$ cat config.mk
export PLATFORM = ihp-sg13g2
export DESIGN_NAME = branch_resolve_unit
export DESIGN_NICKNAME = d
export VERILOG_FILES = /design/src/rtl/branch_resolve_unit.sv
export SDC_FILE = /design/constraint.sdc
export NUM_CORES = 1
export LEC_CHECK = 0
export BUFFER_PORTS_ARGS = -buffer_cell sg13g2_buf_4
export CAP_MARGIN = 20
export CORE_MARGIN = 20
export CORE_UTILIZATION = 25
export CTS_CLUSTER_SIZE = 6
export DETAILED_ROUTE_END_ITERATION = 6
export PLACE_DENSITY = 0.45
export SETUP_SLACK_MARGIN = 0.02
export SLEW_MARGIN = 10
export SYNTH_ARGS = -nofsm -noshare
export SYNTH_HDL_FRONTEND = slang
export SYNTH_SLANG_ARGS = --single-unit
$ cat constraint.sdc
create_clock -name clk -period 10.6 [get_ports clk]
set_input_delay 2.12 -clock clk [delete_from_list [all_inputs] [get_ports clk]]
set_output_delay 2.12 -clock clk [all_outputs]
set_load 0.02 [all_outputs]
$ cat src/rtl/branch_resolve_unit.sv
// ----------------------------------------------------------------------------
// branch_resolve_unit
//   EX-stage branch resolver and writer side of the fetch-stage BHT protocol.
//   It computes the real outcome of each conditional branch and compares the
//   resulting next PC with the one fetch predicted. A mismatch raises a
//   one-cycle redirect/flush. Every resolved branch is queued as a BHT update
//   record and drained to the BHT write port over valid/ready.
//
// Ports
//   clk, rst            clock, synchronous active-high reset
//   ex_valid..ex_pred_pc EX-slot branch information (type, PC, offset, flags,
//                        predicted next PC)
//   stall_req           comb: branch in EX cannot resolve (update queue full)
//   redirect_valid/pc   registered mispredict pulse and correct next PC
//   flush               same as redirect_valid
//   upd_valid/ready     update-record handshake; upd_pc/taken/target = head
//   br_count            resolved branches (saturating)
//   mispred_count       mispredicted branches (saturating)
// ----------------------------------------------------------------------------
module branch_resolve_unit #(
    parameter int PC_W       = 30,
    parameter int FIFO_DEPTH = 4,
    parameter int CNT_W      = 16
) (
    input  logic             clk,
    input  logic             rst,
    input  logic             ex_valid,
    input  logic [2:0]       ex_type,
    input  logic [PC_W-1:0]  ex_pc,
    input  logic [15:0]      ex_imm,
    input  logic             ex_eq,
    input  logic             ex_neg,
    input  logic             ex_zero,
    input  logic [PC_W-1:0]  ex_pred_pc,
    output logic             stall_req,
    output logic             redirect_valid,
    output logic [PC_W-1:0]  redirect_pc,
    output logic             flush,
    output logic             upd_valid,
    input  logic             upd_ready,
    output logic [PC_W-1:0]  upd_pc,
    output logic             upd_taken,
    output logic [PC_W-1:0]  upd_target,
    output logic [CNT_W-1:0] br_count,
    output logic [CNT_W-1:0] mispred_count
);

    localparam int PTR_W = $clog2(FIFO_DEPTH);
    localparam logic [PTR_W:0] FULL_CNT = (PTR_W+1)'(FIFO_DEPTH);

    logic [PC_W-1:0] q_pc     [FIFO_DEPTH];
    logic            q_taken  [FIFO_DEPTH];
    logic [PC_W-1:0] q_target [FIFO_DEPTH];
    logic [PTR_W-1:0] wr_ptr, rd_ptr;
    logic [PTR_W:0]   count;

    logic            is_br;
    logic            taken;
    logic [PC_W-1:0] fall_pc;
    logic [PC_W-1:0] tgt_pc;
    logic [PC_W-1:0] actual_pc;
    logic            mispred;
    logic            pop;
    logic            push_ok;
    logic            resolve;

    always_comb begin
        taken = 1'b0;
        case (ex_type)
            3'b001:  taken = ex_eq;
            3'b010:  taken = ~ex_eq;
            3'b011:  taken = ~ex_neg;
            3'b100:  taken = ~ex_neg & ~ex_zero;
            3'b101:  taken = ex_neg | ex_zero;
            3'b110:  taken = ex_neg;
            default: taken = 1'b0;
        endcase
    end

    // The instruction in EX during a redirect cycle is wrong-path: ignore it.
    assign is_br     = ex_valid & (ex_type != 3'b000) & (ex_type != 3'b111) & ~redirect_valid;
    assign fall_pc   = ex_pc + PC_W'(1);
    assign tgt_pc    = fall_pc + {{(PC_W-16){ex_imm[15]}}, ex_imm};
    assign actual_pc = taken ? tgt_pc : fall_pc;
    assign mispred   = (actual_pc != ex_pred_pc);

    assign upd_valid = (count != '0);
    assign pop       = upd_valid & upd_ready;
    // A pop in the same cycle frees a slot, so a full queue can still accept.
    assign push_ok   = (count != FULL_CNT) | pop;
    assign resolve   = is_br & push_ok;
    assign stall_req = is_br & ~push_ok;

    assign flush      = redirect_valid;
    assign upd_pc     = upd_valid ? q_pc[rd_ptr]     : '0;
    assign upd_taken  = upd_valid ? q_taken[rd_ptr]  : 1'b0;
    assign upd_target = upd_valid ? q_target[rd_ptr] : '0;

    always_ff @(posedge clk) begin
        if (!rst && resolve) begin
            q_pc[wr_ptr]     <= ex_pc;
            q_taken[wr_ptr]  <= taken;
            q_target[wr_ptr] <= actual_pc;
        end
    end

    always_ff @(posedge clk) begin
        if (rst) begin
            wr_ptr         <= '0;
            rd_ptr         <= '0;
            count          <= '0;
            redirect_valid <= 1'b0;
            redirect_pc    <= '0;
            br_count       <= '0;
            mispred_count  <= '0;
        end else begin
            redirect_valid <= resolve & mispred;
            if (resolve & mispred) begin
                redirect_pc <= actual_pc;
            end
            if (resolve) begin
                wr_ptr <= wr_ptr + PTR_W'(1);
            end
            if (pop) begin
                rd_ptr <= rd_ptr + PTR_W'(1);
            end
            case ({resolve, pop})
                2'b10:   count <= count + (PTR_W+1)'(1);
                2'b01:   count <= count - (PTR_W+1)'(1);
                default: count <= count;
            endcase
            if (resolve && (br_count != '1)) begin
                br_count <= br_count + CNT_W'(1);
            end
            if (resolve && mispred && (mispred_count != '1)) begin
                mispred_count <= mispred_count + CNT_W'(1);
            end
        end
    end

endmodule

* After elaboration in Yosys (flattened, before gate mapping)
Memory sizes are Yosys's and may differ from the RTL's. A register that Yosys moved wholly into a read port is not among the register bits.
Cells that the tools add are included.
** Word-level totals
- Flip-flop bits (word level) :: 70
- Latch bits :: 0
- RAM bits :: 244
- ROM bits :: 0
- Bits of input ports :: 86
- Output and inout bits :: 127
- Word-level logic and storage cells :: 68
- Memories :: 3
** Memories
- q_pc :: depth 4, bits a word 30, rd ports 1, clocked after Yosys merged registers in 1, wr ports 1, RTL line 51 : logic [PC_W-1:0] q_pc [FIFO_DEPTH];
- q_target :: depth 4, bits a word 30, rd ports 1, clocked after Yosys merged registers in 1, wr ports 1, RTL line 53 : logic [PC_W-1:0] q_target [FIFO_DEPTH];
- q_taken :: depth 4, bits a word 1, rd ports 1, clocked after Yosys merged registers in 1, wr ports 1, RTL line 52 : logic q_taken [FIFO_DEPTH];
** Operators by class
- $add $sub $neg :: 8
- Multipliers :: 0
- Div/mod/pow operators :: 0
- $lt $le $gt $ge :: 0
- Equal/unequal tests :: 13
- Shift-type cells :: 0
- Mux-type cells :: 14
- Bitwise logic cells :: 15
- Reductions and logical operators :: 8
** Operators by type and width (number)
- $mux W30 :: 3
- $add A16 B1 Y16 const B :: 2
- $ne A16 B16 Y1 const B :: 2
- $add A30 B1 Y30 const B :: 1
- $add A30 B30 Y30 :: 1
- $ne A30 B30 Y1 :: 1
- $mux W2 :: 6
- $eq A3 B3 Y1 const B :: 3
- $and A1 B1 Y1 :: 8
- $eq A3 B2 Y1 const B :: 2
- $ne A3 B3 Y1 const B :: 2
- $pmux W1 S6 :: 1
- $pmux W3 S2 :: 1
- $reduce_bool A3 Y1 :: 2
- $not A1 Y1 :: 5
- $add A2 B1 Y2 const B :: 2
- $logic_and A1 B1 Y1 :: 4
- $add A3 B1 Y3 const B :: 1
- $eq A3 B1 Y1 const B :: 1
- $mux W1 :: 3
- $sub A3 B1 Y3 const B :: 1
- $eq A2 B1 Y1 const B :: 1
- $eq A2 B2 Y1 const B :: 1
- $or A1 B1 Y1 :: 2
- other kinds (2) :: 2

* Longest topological paths before layout
Gate-level depths: netlist (run 1).
- Depth in word-level cells :: 8
- Gate-level depth with buffers :: 25
- Mapped depth without buffers :: 14

* Least setup slack after synthesis (run 1)
No wires, ideal clock.
- Path type :: in2reg
- Start point :: input ex_pc[6]
- End point :: register mispred_count[2]
- Library setup time :: 0.132 ns
- Data arrival time :: 4.760 ns
- Data required time :: 10.468 ns
- Slack :: 5.707 ns
- Stages :: 21
- Path buffers :: 7
- Cell sequence :: buf_16 nand4_1 buf_8 nor4_2 buf_2 xnor2_1 o21ai_1 buf_8 and2_1 a221oi_1 buf_4 mux2_1 xnor2_1 nor2b_1 or4_2 nor4_2 a21o_2 buf_16 buf_16 or3_1 a21oi_2
** On the way
- Longest elaborated chain between the ends :: 6
** Ends and longest elaborated chain
- from (decl) :: RTL line 29 : input logic [PC_W-1:0] ex_pc,
- $add A30 B1 Y30 * :: RTL line 82 : assign fall_pc = ex_pc + PC_W'(1);
- $add A30 B30 Y30 :: RTL line 83 : assign tgt_pc = fall_pc + {{(PC_W-16){ex_imm[15]}}, ex_imm};
- $mux W30 * :: RTL line 84 : assign actual_pc = taken ? tgt_pc : fall_pc;
- $ne A30 B30 Y1 * :: RTL line 85 : assign mispred = (actual_pc != ex_pred_pc);
- $logic_and A1 B1 Y1 * (2 in series) :: RTL line 135 : if (resolve && mispred && (mispred_count != '1)) begin
- to (signal assigned) :: RTL line 136 : mispred_count <= mispred_count + CNT_W'(1);
- to (decl) :: RTL line 45 : output logic [CNT_W-1:0] mispred_count
Mark *: on every way between the ends. The rest lies on a longest branch, timed or not.
A chain may end at the register's enable or synchronous reset.

* Final worst setup path (run 1)
- Start point :: input ex_pc[5]
- End point :: register redirect_pc[26]
** On the way
- Longest elaborated chain between the ends :: 5
** Ends and longest elaborated chain
- $add A30 B1 Y30 * :: RTL line 82
- $add A30 B30 Y30 :: RTL line 83
- $mux W30 * :: RTL line 84
- $ne A30 B30 Y1 :: RTL line 85
- $and A1 B1 Y1 :: RTL line 118 : if (resolve & mispred) begin
- to (signal assigned) :: RTL line 119 : redirect_pc <= actual_pc;
- to (decl) :: RTL line 37 : output logic [PC_W-1:0] redirect_pc,
Marked as above.

==> results of run 1 <==
-- state kept, by name (all words and copies together), names as in the netlist, 2 cells and up, named ones only --
| register | cells |
|---|---|
| q_pc | 120 |
| q_target | 120 |
| redirect_pc | 30 |
| br_count | 16 |
| mispred_count | 16 |
| q_taken | 4 |
| count | 3 |
| rd_ptr | 2 |
| wr_ptr | 2 |
-- kinds of logic after synthesis --
group | share of synthesized area
other | 0.0001984
XOR/XNOR | 0.04484
buffers and inverters | 0.08764
multiplexers | 0.1751
flip-flops | 0.4232
AND/OR/NAND/NOR | 0.1841
AO/OA/AOI/OAI | 0.08494
-- layout make-up --
type                            count  area [um^2]  area share
Multi-Input combinational cell   1414        17890      0.4150
Sequential cell                   316        15480      0.3591
Timing Repair Buffer              376         4267     0.09899
Clock buffer                       65         2948     0.06839
Tie cell                          316         2293     0.05320
Inverter                           39        225.0    0.005219
Clock inverter                      1        7.258   0.0001683
-- metrics by stage --
stage / worst slack, ps / instance area (um^2) / util
CTS: 4274 / 43110 / 0.2985
floorplan: 5707 / 38870 / -
global placement: 4045 / 40160 / 0.2780
finish: 4176 / 43110 / 0.2985
global route: 3878 / 43110 / 0.2985
detailed placement: 3906 / 40160 / 0.2780
-- cell usage after synthesis (all sizes together) (39+ instances only) --
cell    count  area, um^2
a21oi      89        1036
and2      104       943.5
buf       251        2967
dfrbpq    316       15480
inv        39       225.0
mux2      222        4044
mux4       62        2362
nand2     223        1735
nand3      61       553.4
nor2      107       780.2
o21ai     127        1152
xnor2      81        1176
-- power by group --
part	total, mW	switching (mW)	internal, mW
Clock	1.31	0.417	0.889
Sequential	2.08	0.0935	1.99
Combinational	0.589	0.280	0.309
-- how the worst max path moves through the flow --
| stage | start | end | slack (ps) | cells after the start |
|---|---|---|---|---|
| finish | ex_pc[5] | redirect_pc[26] | 4180 | 19 |
| global route | ex_pc[5] | redirect_pc[26] | 3880 | 19 |
| CTS | ex_pc[5] | redirect_pc[24] | 4270 | 19 |
| detailed placement | ex_pc[5] | redirect_pc[26] | 3910 | 19 |
| global placement | ex_pc[5] | redirect_pc[27] | 4040 | 19 |
| floorplan | ex_pc[6] | mispred_count[2] | 5710 | 21 |
-- worst max-delay path: cells and delay by family --
kind	cells	cell delay, ps
AO/OA/AOI/OAI	4	1160
XOR/XNOR	2	330
buffers and inverters	5	1090
multiplexers	1	310
AND/OR/NAND/NOR	7	1560
-- routing by layer --
layer / share of wire / vias up / track usage
Metal5: 0 / - / 0
Metal4: 0.013 / 0 / 0
Metal3: 0.49 / 209 / 0.1151
Metal2: 0.50 / 6945 / 0.1470
Metal1: - / 8026 / -
==> results.py, run 1 <==
metrics = {
    "run_status": {
        "status": "finished, final reports clean",
    },
    "cts": {
        "cts_made_buffers": 62,
        "clk_pin_slew_ps": 20,
        "tritoncts": "built",
        "clock_latency_ps": 300,
        "cts.repair.resized": 0,
        "cts_setup_buffers": 0,
        "hold_buffers": 0,
        "cts-root-buf": "buf_16",
        "cts_buffer_depth": 3,
        "ctsHtreeMaxLevel": 3,
        "cts.sinks": 316,
    },
    "global_routing": {
        "grt.overflow.total": 0,
        "grt_util_all_layers": 0.06485,
        "grt_pass1_vias": 16317,
        "antenna_found_initial": 0,
        "grt_pass1_wl_um": 130700,
        "grt_max_degree": 9,
    },
    "placed_design": {
        "place_hpwl_um": 73920,
        "dp_cells": 2461,
        "globalplace.congestion": 0.4910,
        "io_buffers": 212,
    },
    "timing": {
        "finalMaxSlewViolations": 0,
        "hold_slack_ps": 282.4,
        "rsz0062_at_grt": "false",
        "min_period_ps": 6424,
        "fin_tns_setup_ps": 0,
        "fmax_mhz": 155.7,
        "finalHoldViolCount": 0,
        "setup_viol": 0,
        "relSlewSlack": 0.6836,
        "post-route-period-util": 0.6061,
        "worstMarginPinSlew_ps": 793.2,
        "drv_fanout": 0,
        "skew_ps": 13.95,
    },
    "synthesis": {
        "avgSynthCellArea_um2": 18.09,
        "syn_inst": 2022,
        "ys_seq_area_frac": 0.4232,
        "ys_warn_count": 1,
        "yosysUniqueCellTypes": 47,
        "ys_ff_latch": 316,
        "synth_flop_cell": "dfrbpq_1",
        "netlist_area_um2": 36580,
    },
    "hold_path": {
        "worstHoldEndpoint": "q_taken[3]",
        "hold_depth": 2,
        "min_from": "q_taken[3]",
        "hold_class": "flop to flop",
    },
    "worst_setup_path": {
        "critPathMaxFanout": 8,
        "start_kind": "input port",
        "critPathMostFrequentCell": "buf_1",
        "max_stage_delay_ps": 630,
        "required_ps": 10760,
        "crit_chain": "buf_4, nand4_1, buf_1, nor4_2, buf_1, xnor2_1, o21ai_1, and4_1, a221oi_1, mux2_1, xnor2_1, nor2b_1, or4_2, nor4_2, a21o_2, buf_1, buf_1, nand2_2, a21oi_2",
        "critPathCaptureType": "flop",
        "rr_startpoint": "flush",
        "r2r_slack_ps": 7860,
        "worstSetupPathType": "input port to flop",
        "rr_worst_depth": 10,
        "r2r-end": "q_pc[2][19]",
        "cp.arrival_ps": 6590,
        "crit_path_top_delay_cell": "a221oi_1",
    },
    "layout": {
        "nets": 2611,
        "diodes": 0,
        "final_cell_mix": "dfrbpq_1 (316), tiehi (316), mux2_1 (213)",
        "nFillCells": 9586,
        "fin_cells": 2527,
        "drive_above_1_share": 0.1543,
        "area_growth_pct": 17.84,
    },
    "floorplanning": {
        "io_pins": 213,
        "dieArea_um2": 178500,
        "die_h_um": 422.5,
        "start_util": 0.2533,
        "die_w_um": 422.5,
        "taps": 0,
        "rows": 100,
        "coreArea_um2": 144400,
    },
    "route": {
        "wl_metal4_um": 1196,
        "post_drt_wl_per_cell_um": 35.89,
        "first_pass_iters": 4,
        "totalWireLength_um": 90680,
        "wl_metal3_um": 44290,
        "dr_total_vias": 15180,
        "drc": 0,
        "drt.antenna.violating_nets": 0,
        "drtIter0Drc": 605,
        "wl_metal2_um": 45190,
        "via_per_inst": 6.007,
    },
    "power_and_ir_drop": {
        "finalPower_mw": 3.983,
        "power.density_nw_per_um2": 92.39,
        "ir_worst_vdd_mv": 1.478,
        "leakagePower_nw": 6572,
    },
    "job": {
        "cap_violations": 0,
    },
}
Power figures use the tool's default switching activity.
==> run 2: changes to the inputs <==
--- a/config.mk
+++ b/config.mk
@@ -11,7 +11,7 @@
 export CORE_UTILIZATION = 25
 export CTS_CLUSTER_SIZE = 6
 export DETAILED_ROUTE_END_ITERATION = 6
-export PLACE_DENSITY = 0.45
+export PLACE_DENSITY = 0.47
 export SETUP_SLACK_MARGIN = 0.02
 export SLEW_MARGIN = 10
 export SYNTH_ARGS = -nofsm -noshare
==> constraint.sdc (replaced) <==
create_clock -name clk -period 5.7 [get_ports clk]
set_input_delay 1.14 -clock clk [delete_from_list [all_inputs] [get_ports clk]]
set_output_delay 1.14 -clock clk [all_outputs]
set_load 0.02 [all_outputs]
==> run 2 against run 1 <==
  * Critical path depth did not move
  * Count of clock-buffer cells in the layout did not move
  * Highest routed layer unchanged
  * First-iteration DRC count rose by 10%
  * Critical endpoint is now mispred_count[7]
==> results.py, run 2 (synthesized netlist as in run 1, its figures left out) <==
metrics = {
    "run_status": {
        "status": "finished, final reports clean",
    },
    "cts": {
        "clk_pin_slew_ps": 20,
        "cts.repair.resized": 0,
        "cts.sinks": 316,
        "cts_buffer_depth": 3,
        "clock_latency_ps": 290,
        "tritoncts": "built",
        "ctsHtreeMaxLevel": 3,
        "hold_buffers": 0,
        "cts_setup_buffers": 0,
        "cts-root-buf": "buf_16",
        "cts_made_buffers": 62,
    },
    "power_and_ir_drop": {
        "leakagePower_nw": 6566,
        "power.share.clock": 0.329,
        "swShare": 0.1991,
        "ir_worst_vdd_mv": 2.840,
        "p_seq_frac": 0.523,
        "power.density_nw_per_um2": 171.3,
        "p_sw_mw": 1.476,
        "finalPower_mw": 7.412,
        "combPwrFrac": 0.148,
        "p_int_mw": 5.930,
    },
    "floorplanning": {
        "start_util": 0.2533,
        "taps": 0,
        "dieArea_um2": 178500,
        "die_w_um": 422.5,
        "coreArea_um2": 144400,
        "die_h_um": 422.5,
        "rows": 100,
        "io_pins": 213,
    },
    "layout": {
        "drive_above_1_share": 0.1550,
        "multi_input_area_um2": 17890,
        "nFillCells": 9568,
        "fin_area_um2": 43280,
        "final_cell_mix": "dfrbpq_1 (316), tiehi (316), mux2_1 (213), buf_4 (213), nand2_1 (191)",
        "nets": 2632,
        "diodes": 0,
        "ff_latch_area_um2": 15480,
        "top_regs": "q_pc: 120 flops, q_target: 120 flops, redirect_pc: 30 flops",
        "area_growth_pct": 18.30,
    },
    "hold_path": {
        "hold_class": "flop to flop",
        "worstHoldEndpoint": "q_target[1][0]",
        "hold_depth": 2,
        "min_from": "q_target[1][0]",
    },
    "global_routing": {
        "grt.overflow.total": 0,
        "grtUsagemetal4": 0.0008186,
        "grt_max_degree": 9,
        "antenna_found_initial": 0,
        "grt_pass1_vias": 16570,
        "grt.metal2_usage": 0.1473,
        "grt_pass1_wl_um": 131800,
        "grt_util_all_layers": 0.06506,
        "use_metal3": 0.1149,
        "grt.busiest_layer": "Metal2",
    },
    "timing": {
        "skew_ps": 10.69,
        "fin_tns_setup_ps": 0,
        "rsz0062_at_grt": "false",
        "finalHoldViolCount": 0,
        "hold_slack_ps": 282.3,
        "finalMaxSlewViolations": 0,
        "drv_fanout": 0,
        "worstMarginPinSlew_ps": 769.6,
        "post-route-period-util": 0.8543,
        "setup_viol": 0,
        "relSlewSlack": 0.6931,
        "fin_ws_ps": 830.2,
        "fmax_mhz": 205.3,
        "min_period_ps": 4870,
    },
    "worst_setup_path": {
        "cp.arrival_ps": 5030,
        "required_ps": 5860,
        "r2r_slack_ps": 3240,
        "rr_startpoint": "flush",
        "critPathMaxFanout": 8,
        "r2r-end": "q_pc[2][4]",
        "worstSetupPathType": "input port to flop",
        "rr_worst_depth": 8,
        "start_kind": "input port",
        "critPathCaptureType": "flop",
    },
    "placed_design": {
        "place_hpwl_um": 74140,
        "globalplace.congestion": 0.4912,
        "io_buffers": 212,
        "place_area_um2": 40320,
        "pre_cts_ws_ps": 579.9,
    },
    "route": {
        "wl_metal3_um": 43950,
        "drc": 0,
        "via_per_inst": 6.086,
        "drt.antenna.violating_nets": 0,
        "drtIter0Drc": 666,
        "wl_metal2_um": 45090,
        "totalWireLength_um": 90480,
        "first_pass_iters": 4,
        "dr_total_vias": 15507,
        "post_drt_wl_per_cell_um": 35.51,
        "wl_metal4_um": 1447,
    },
    "job": {
        "cap_violations": 0,
    },
}
-- run 2: cell count changes in the layout (fill, tap and decap cells not counted) --
cell   change
buf_1     +16
buf_4      +1
buf_2      +4
-- run 2: area by class of cell --
type,instances,share of cell area
tie,316,0.05299
clock buffer,65,0.06813
sequential,316,0.3577
multi-input combinational,1414,0.4134
clock inverter,1,0.0001677
inverter,39,0.005199
timing repair buffer,397,0.1025
-- run 2: critical path, stage by stage --
cell	delay, ps
buf_4	90
nand4_1	260
buf_1	240
nor4_2	290
buf_1	220
mux2_1	140
or4_1	130
a22oi_1	120
a221oi_1	520
mux2_1	310
a22oi_1	100
nand3_1	100
or4_2	270
nor4_2	300
a21o_2	290
buf_4	160
buf_1	160
or3_1	130
a21oi_2	60
-- run 2: worst max-delay path by stage --
stage,startpoint,to,slack [ps],depth (start not counted)
after floorplan,ex_pc[6],mispred_count[2],1790,21
after detailed placement,ex_pc[5],mispred_count[7],580,19
final,ex_pc[5],mispred_count[7],830,19
after global placement,ex_pc[5],mispred_count[9],710,19
after global routing,ex_pc[5],mispred_count[8],600,19
after CTS,ex_pc[5],mispred_count[7],950,19
-- run 2: metal layers --
layer / part of all wire / vias to the layer above
Metal1: - / 8071
Metal4: 0.016 / 0
Metal5: 0 / -
Metal2: 0.50 / 7203
Metal3: 0.49 / 233
-- run 2: power by group through the flow --
stage | logic, mW | clock network (mW) | registers [mW]
4_1_cts | 1.12 | 2.47 | 3.88
3_3_place_gp | 1.11 | 0 | 3.88
6_report | 1.10 | 2.44 | 3.88
3_5_place_dp | 1.12 | 0 | 3.90
2_1_floorplan | 0.822 | 0 | 3.84
5_1_grt | 1.21 | 2.56 | 3.91
-- run 2: per-stage QoR --
stage | instances | util
finish | 2548 | 0.2997
global route | 2548 | 0.2997
CTS | 2548 | 0.2997
detailed placement | 2482 | 0.2792
global placement | 2482 | 0.2792
floorplan | 2337 | -
==> run 3: changes to the inputs <==
--- a/config.mk
+++ b/config.mk
@@ -5,9 +5,10 @@
 export SDC_FILE = /design/constraint.sdc
 export NUM_CORES = 1
 export LEC_CHECK = 0
+export ABC_AREA = 1
 export BUFFER_PORTS_ARGS = -buffer_cell sg13g2_buf_4
 export CAP_MARGIN = 20
-export CORE_MARGIN = 20
+export CORE_MARGIN = 22
 export CORE_UTILIZATION = 25
 export CTS_CLUSTER_SIZE = 6
 export DETAILED_ROUTE_END_ITERATION = 6
==> run 3 against run 2 <==
  * Register-to-register slack worse by 470 ps
  * Clock skew hardly changed
  * Synthesized area fell by 12%
  * Critical path depth increased by 24
  * Global-route usage rose by 0.11 points
  * Via count rose by 0.64%
  * Clock power barely moved
  * Cell area down 5.5%
  * Count of clock-buffer cells in the layout is the same
  * Utilization up 2.0 points
==> results.py, run 3 <==
metrics = {
    "floorplanning": {
        "dieArea_um2": 162900,
        "die_h_um": 403.6,
        "coreArea_um2": 127700,
        "taps": 0,
        "die_w_um": 403.6,
        "io_pins": 213,
        "start_util": 0.2531,
        "rows": 94,
    },
    "route": {
        "wl_metal4_um": 534,
        "first_pass_iters": 4,
        "drc": 0,
        "drt.antenna.violating_nets": 0,
        "totalWireLength_um": 82960,
        "drtIter0Drc": 546,
        "wl_metal3_um": 36160,
        "wl_metal2_um": 46260,
        "post_drt_wl_per_cell_um": 28.43,
        "dr_total_vias": 15607,
        "via_per_inst": 5.349,
    },
    "worst_setup_path": {
        "worstSetupPathType": "input port to flop",
        "r2r-end": "mispred_count[3]",
        "critPathMaxFanout": 8,
        "cp.arrival_ps": 5270,
        "max_stage_delay_ps": 200,
        "rr_startpoint": "mispred_count[0]",
        "crit_path_top_delay_cell": "nand3_1",
        "rr_worst_depth": 22,
        "r2r_slack_ps": 2770,
        "critPathCaptureType": "flop",
        "start_kind": "input port",
        "critPathMostFrequentCell": "nor2_2",
        "required_ps": 5870,
    },
    "power_and_ir_drop": {
        "ir_worst_vdd_mv": 7.240,
        "p_seq_frac": 0.486,
        "p_sw_mw": 1.904,
        "leakagePower_nw": 5626,
        "power.share.clock": 0.307,
        "swShare": 0.2390,
        "p_int_mw": 6.057,
        "finalPower_mw": 7.966,
        "combPwrFrac": 0.207,
        "power.density_nw_per_um2": 194.9,
    },
    "layout": {
        "top_regs": "q_pc: 120 flops, q_target: 120 flops, redirect_pc: 30 flops",
        "area_growth_pct": 26.45,
        "nets": 3002,
        "fin_area_um2": 40880,
        "layout_commonest_cell": "a21oi_1",
        "diodes": 0,
        "drive_above_1_share": 0.1446,
        "final_util": 0.3200,
        "fin_cells": 2918,
        "final_cell_mix": "a21oi_1 (320), dfrbpq_1 (316), tiehi (316)",
    },
    "global_routing": {
        "grt_pass1_vias": 16753,
        "grt_pass1_wl_um": 124200,
        "grt.overflow.total": 0,
        "grt_util_all_layers": 0.06617,
        "grt_max_degree": 9,
        "antenna_found_initial": 0,
    },
    "cts": {
        "hold_buffers": 0,
        "tritoncts": "built",
        "clock_latency_ps": 300,
        "cts_buffer_depth": 3,
        "ctsHtreeMaxLevel": 3,
        "cts-root-buf": "buf_16",
        "cts_setup_buffers": 0,
        "cts.repair.resized": 0,
        "cts_made_buffers": 62,
        "clk_pin_slew_ps": 20,
        "cts.sinks": 316,
    },
    "synthesis": {
        "syn_inst": 2261,
        "synth_commonest_cells": "a21oi_1 (320), dfrbpq_1 (316), nor2_1 (288)",
        "yosysTopAreaCell": "dfrbpq_1",
        "yosysMostFrequentCell": "a21oi_1",
        "ys_seq_area_frac": 0.4788,
        "netlist_area_um2": 32330,
        "synth_flop_cell": "dfrbpq_1",
        "avgSynthCellArea_um2": 14.30,
        "synth_area_leaders": "dfrbpq_1 (48%), a21oi_1 (9.0%), nor2_1 (6.5%)",
        "yosysTopAreaCellShare": 0.4788,
        "ys_ff_latch": 316,
        "yosysUniqueCellTypes": 32,
        "ys_warn_count": 1,
    },
    "timing": {
        "finalMaxSlewViolations": 0,
        "post-route-period-util": 0.8950,
        "worstMarginPinSlew_ps": 1059,
        "fmax_mhz": 196.0,
        "fin_tns_setup_ps": 0,
        "skew_ps": 10.30,
        "finalHoldViolCount": 0,
        "relSlewSlack": 0.5775,
        "min_period_ps": 5102,
        "fin_ws_ps": 598.5,
        "rsz0062_at_grt": "false",
        "setup_viol": 0,
        "drv_fanout": 0,
        "hold_slack_ps": 286.3,
    },
    "run_status": {
        "status": "finished, final reports clean",
    },
    "placed_design": {
        "place_area_um2": 37920,
        "place_hpwl_um": 67190,
        "globalplace.congestion": 0.5246,
        "io_buffers": 212,
        "dp_cells": 2852,
        "pre_cts_ws_ps": 270.0,
    },
    "hold_path": {
        "min_from": "q_pc[2][13]",
        "hold_class": "flop to flop",
        "worstHoldEndpoint": "q_pc[2][13]",
        "hold_depth": 2,
    },
    "job": {
        "cap_violations": 0,
    },
}
==> run 3: cell count changes in the layout (fill, tap and decap cells not counted), moves of 30 or more <==
cell      before  now
a21oi_1       47  320
a21oi_2       42    1
a221oi_1      32    0
and2_1       104    3
inv_1         36  198
mux2_1       213    0
mux4_1        62    0
nand2_1      191  267
nand2b_1      21  143
nand3_1       61  127
nor2_1       106  288
nor2_2         1   36
nor3_2         3   33
==> run 3: layout make-up <==
cell class                 count  area (um^2)
timing repair buffer         417         4636
clock buffer                  65         2948
inverter                     208         1165
clock inverter                 1        7.258
fill                        8607        86860
tie                          316         2293
sequential                   316        15480
multi-input combinational   1595        14350
==> run 3: how the worst max path moves through the flow <==
stage,startpoint,endpoint,slack [ps],cells after the start
floorplan,ex_pc[1],redirect_pc[15],1160,44
global placement,ex_pc[2],mispred_count[8],330,45
detailed placement,ex_pc[2],mispred_count[13],270,45
CTS,ex_pc[2],mispred_count[13],610,45
global route,ex_pc[2],mispred_count[8],120,43
finish,ex_pc[2],mispred_count[13],600,43
==> run 3: cell families after synthesis <==
logic type | count (synthesis) | share of synthesized area
AOI/OAI and AO/OA | 475 | 0.1336
and+or+nand+nor | 1047 | 0.2775
xor gates and xnor gates | 73 | 0.03278
other | 1 | 0.0002245
DFF | 316 | 0.4788
buffers and inverters | 349 | 0.07706
==> run 3: per-layer routing <==
layer,GRT usage,part of all wire
Metal5,0,0
Metal2,0.1645,0.56
Metal3,0.1059,0.44
Metal4,0,0.0064
==> run 3: power by group through the flow <==
stage / Sequential (mW) / Combinational (mW) / Clock (mW)
after floorplan: 3.85 / 0.996 / 0
after global placement: 3.88 / 1.67 / 0
after detailed placement: 3.89 / 1.68 / 0
after CTS: 3.87 / 1.69 / 2.48
after global routing: 3.90 / 1.86 / 2.57
final: 3.87 / 1.65 / 2.45
==> run 3: worst max-delay path: cells and delay by family <==
family                    cells  cell delay, ps
and+or+nand+nor              29            2570
buffers and inverters         9             790
xor gates and xnor gates      4             540
AOI/OAI and AO/OA             1             180
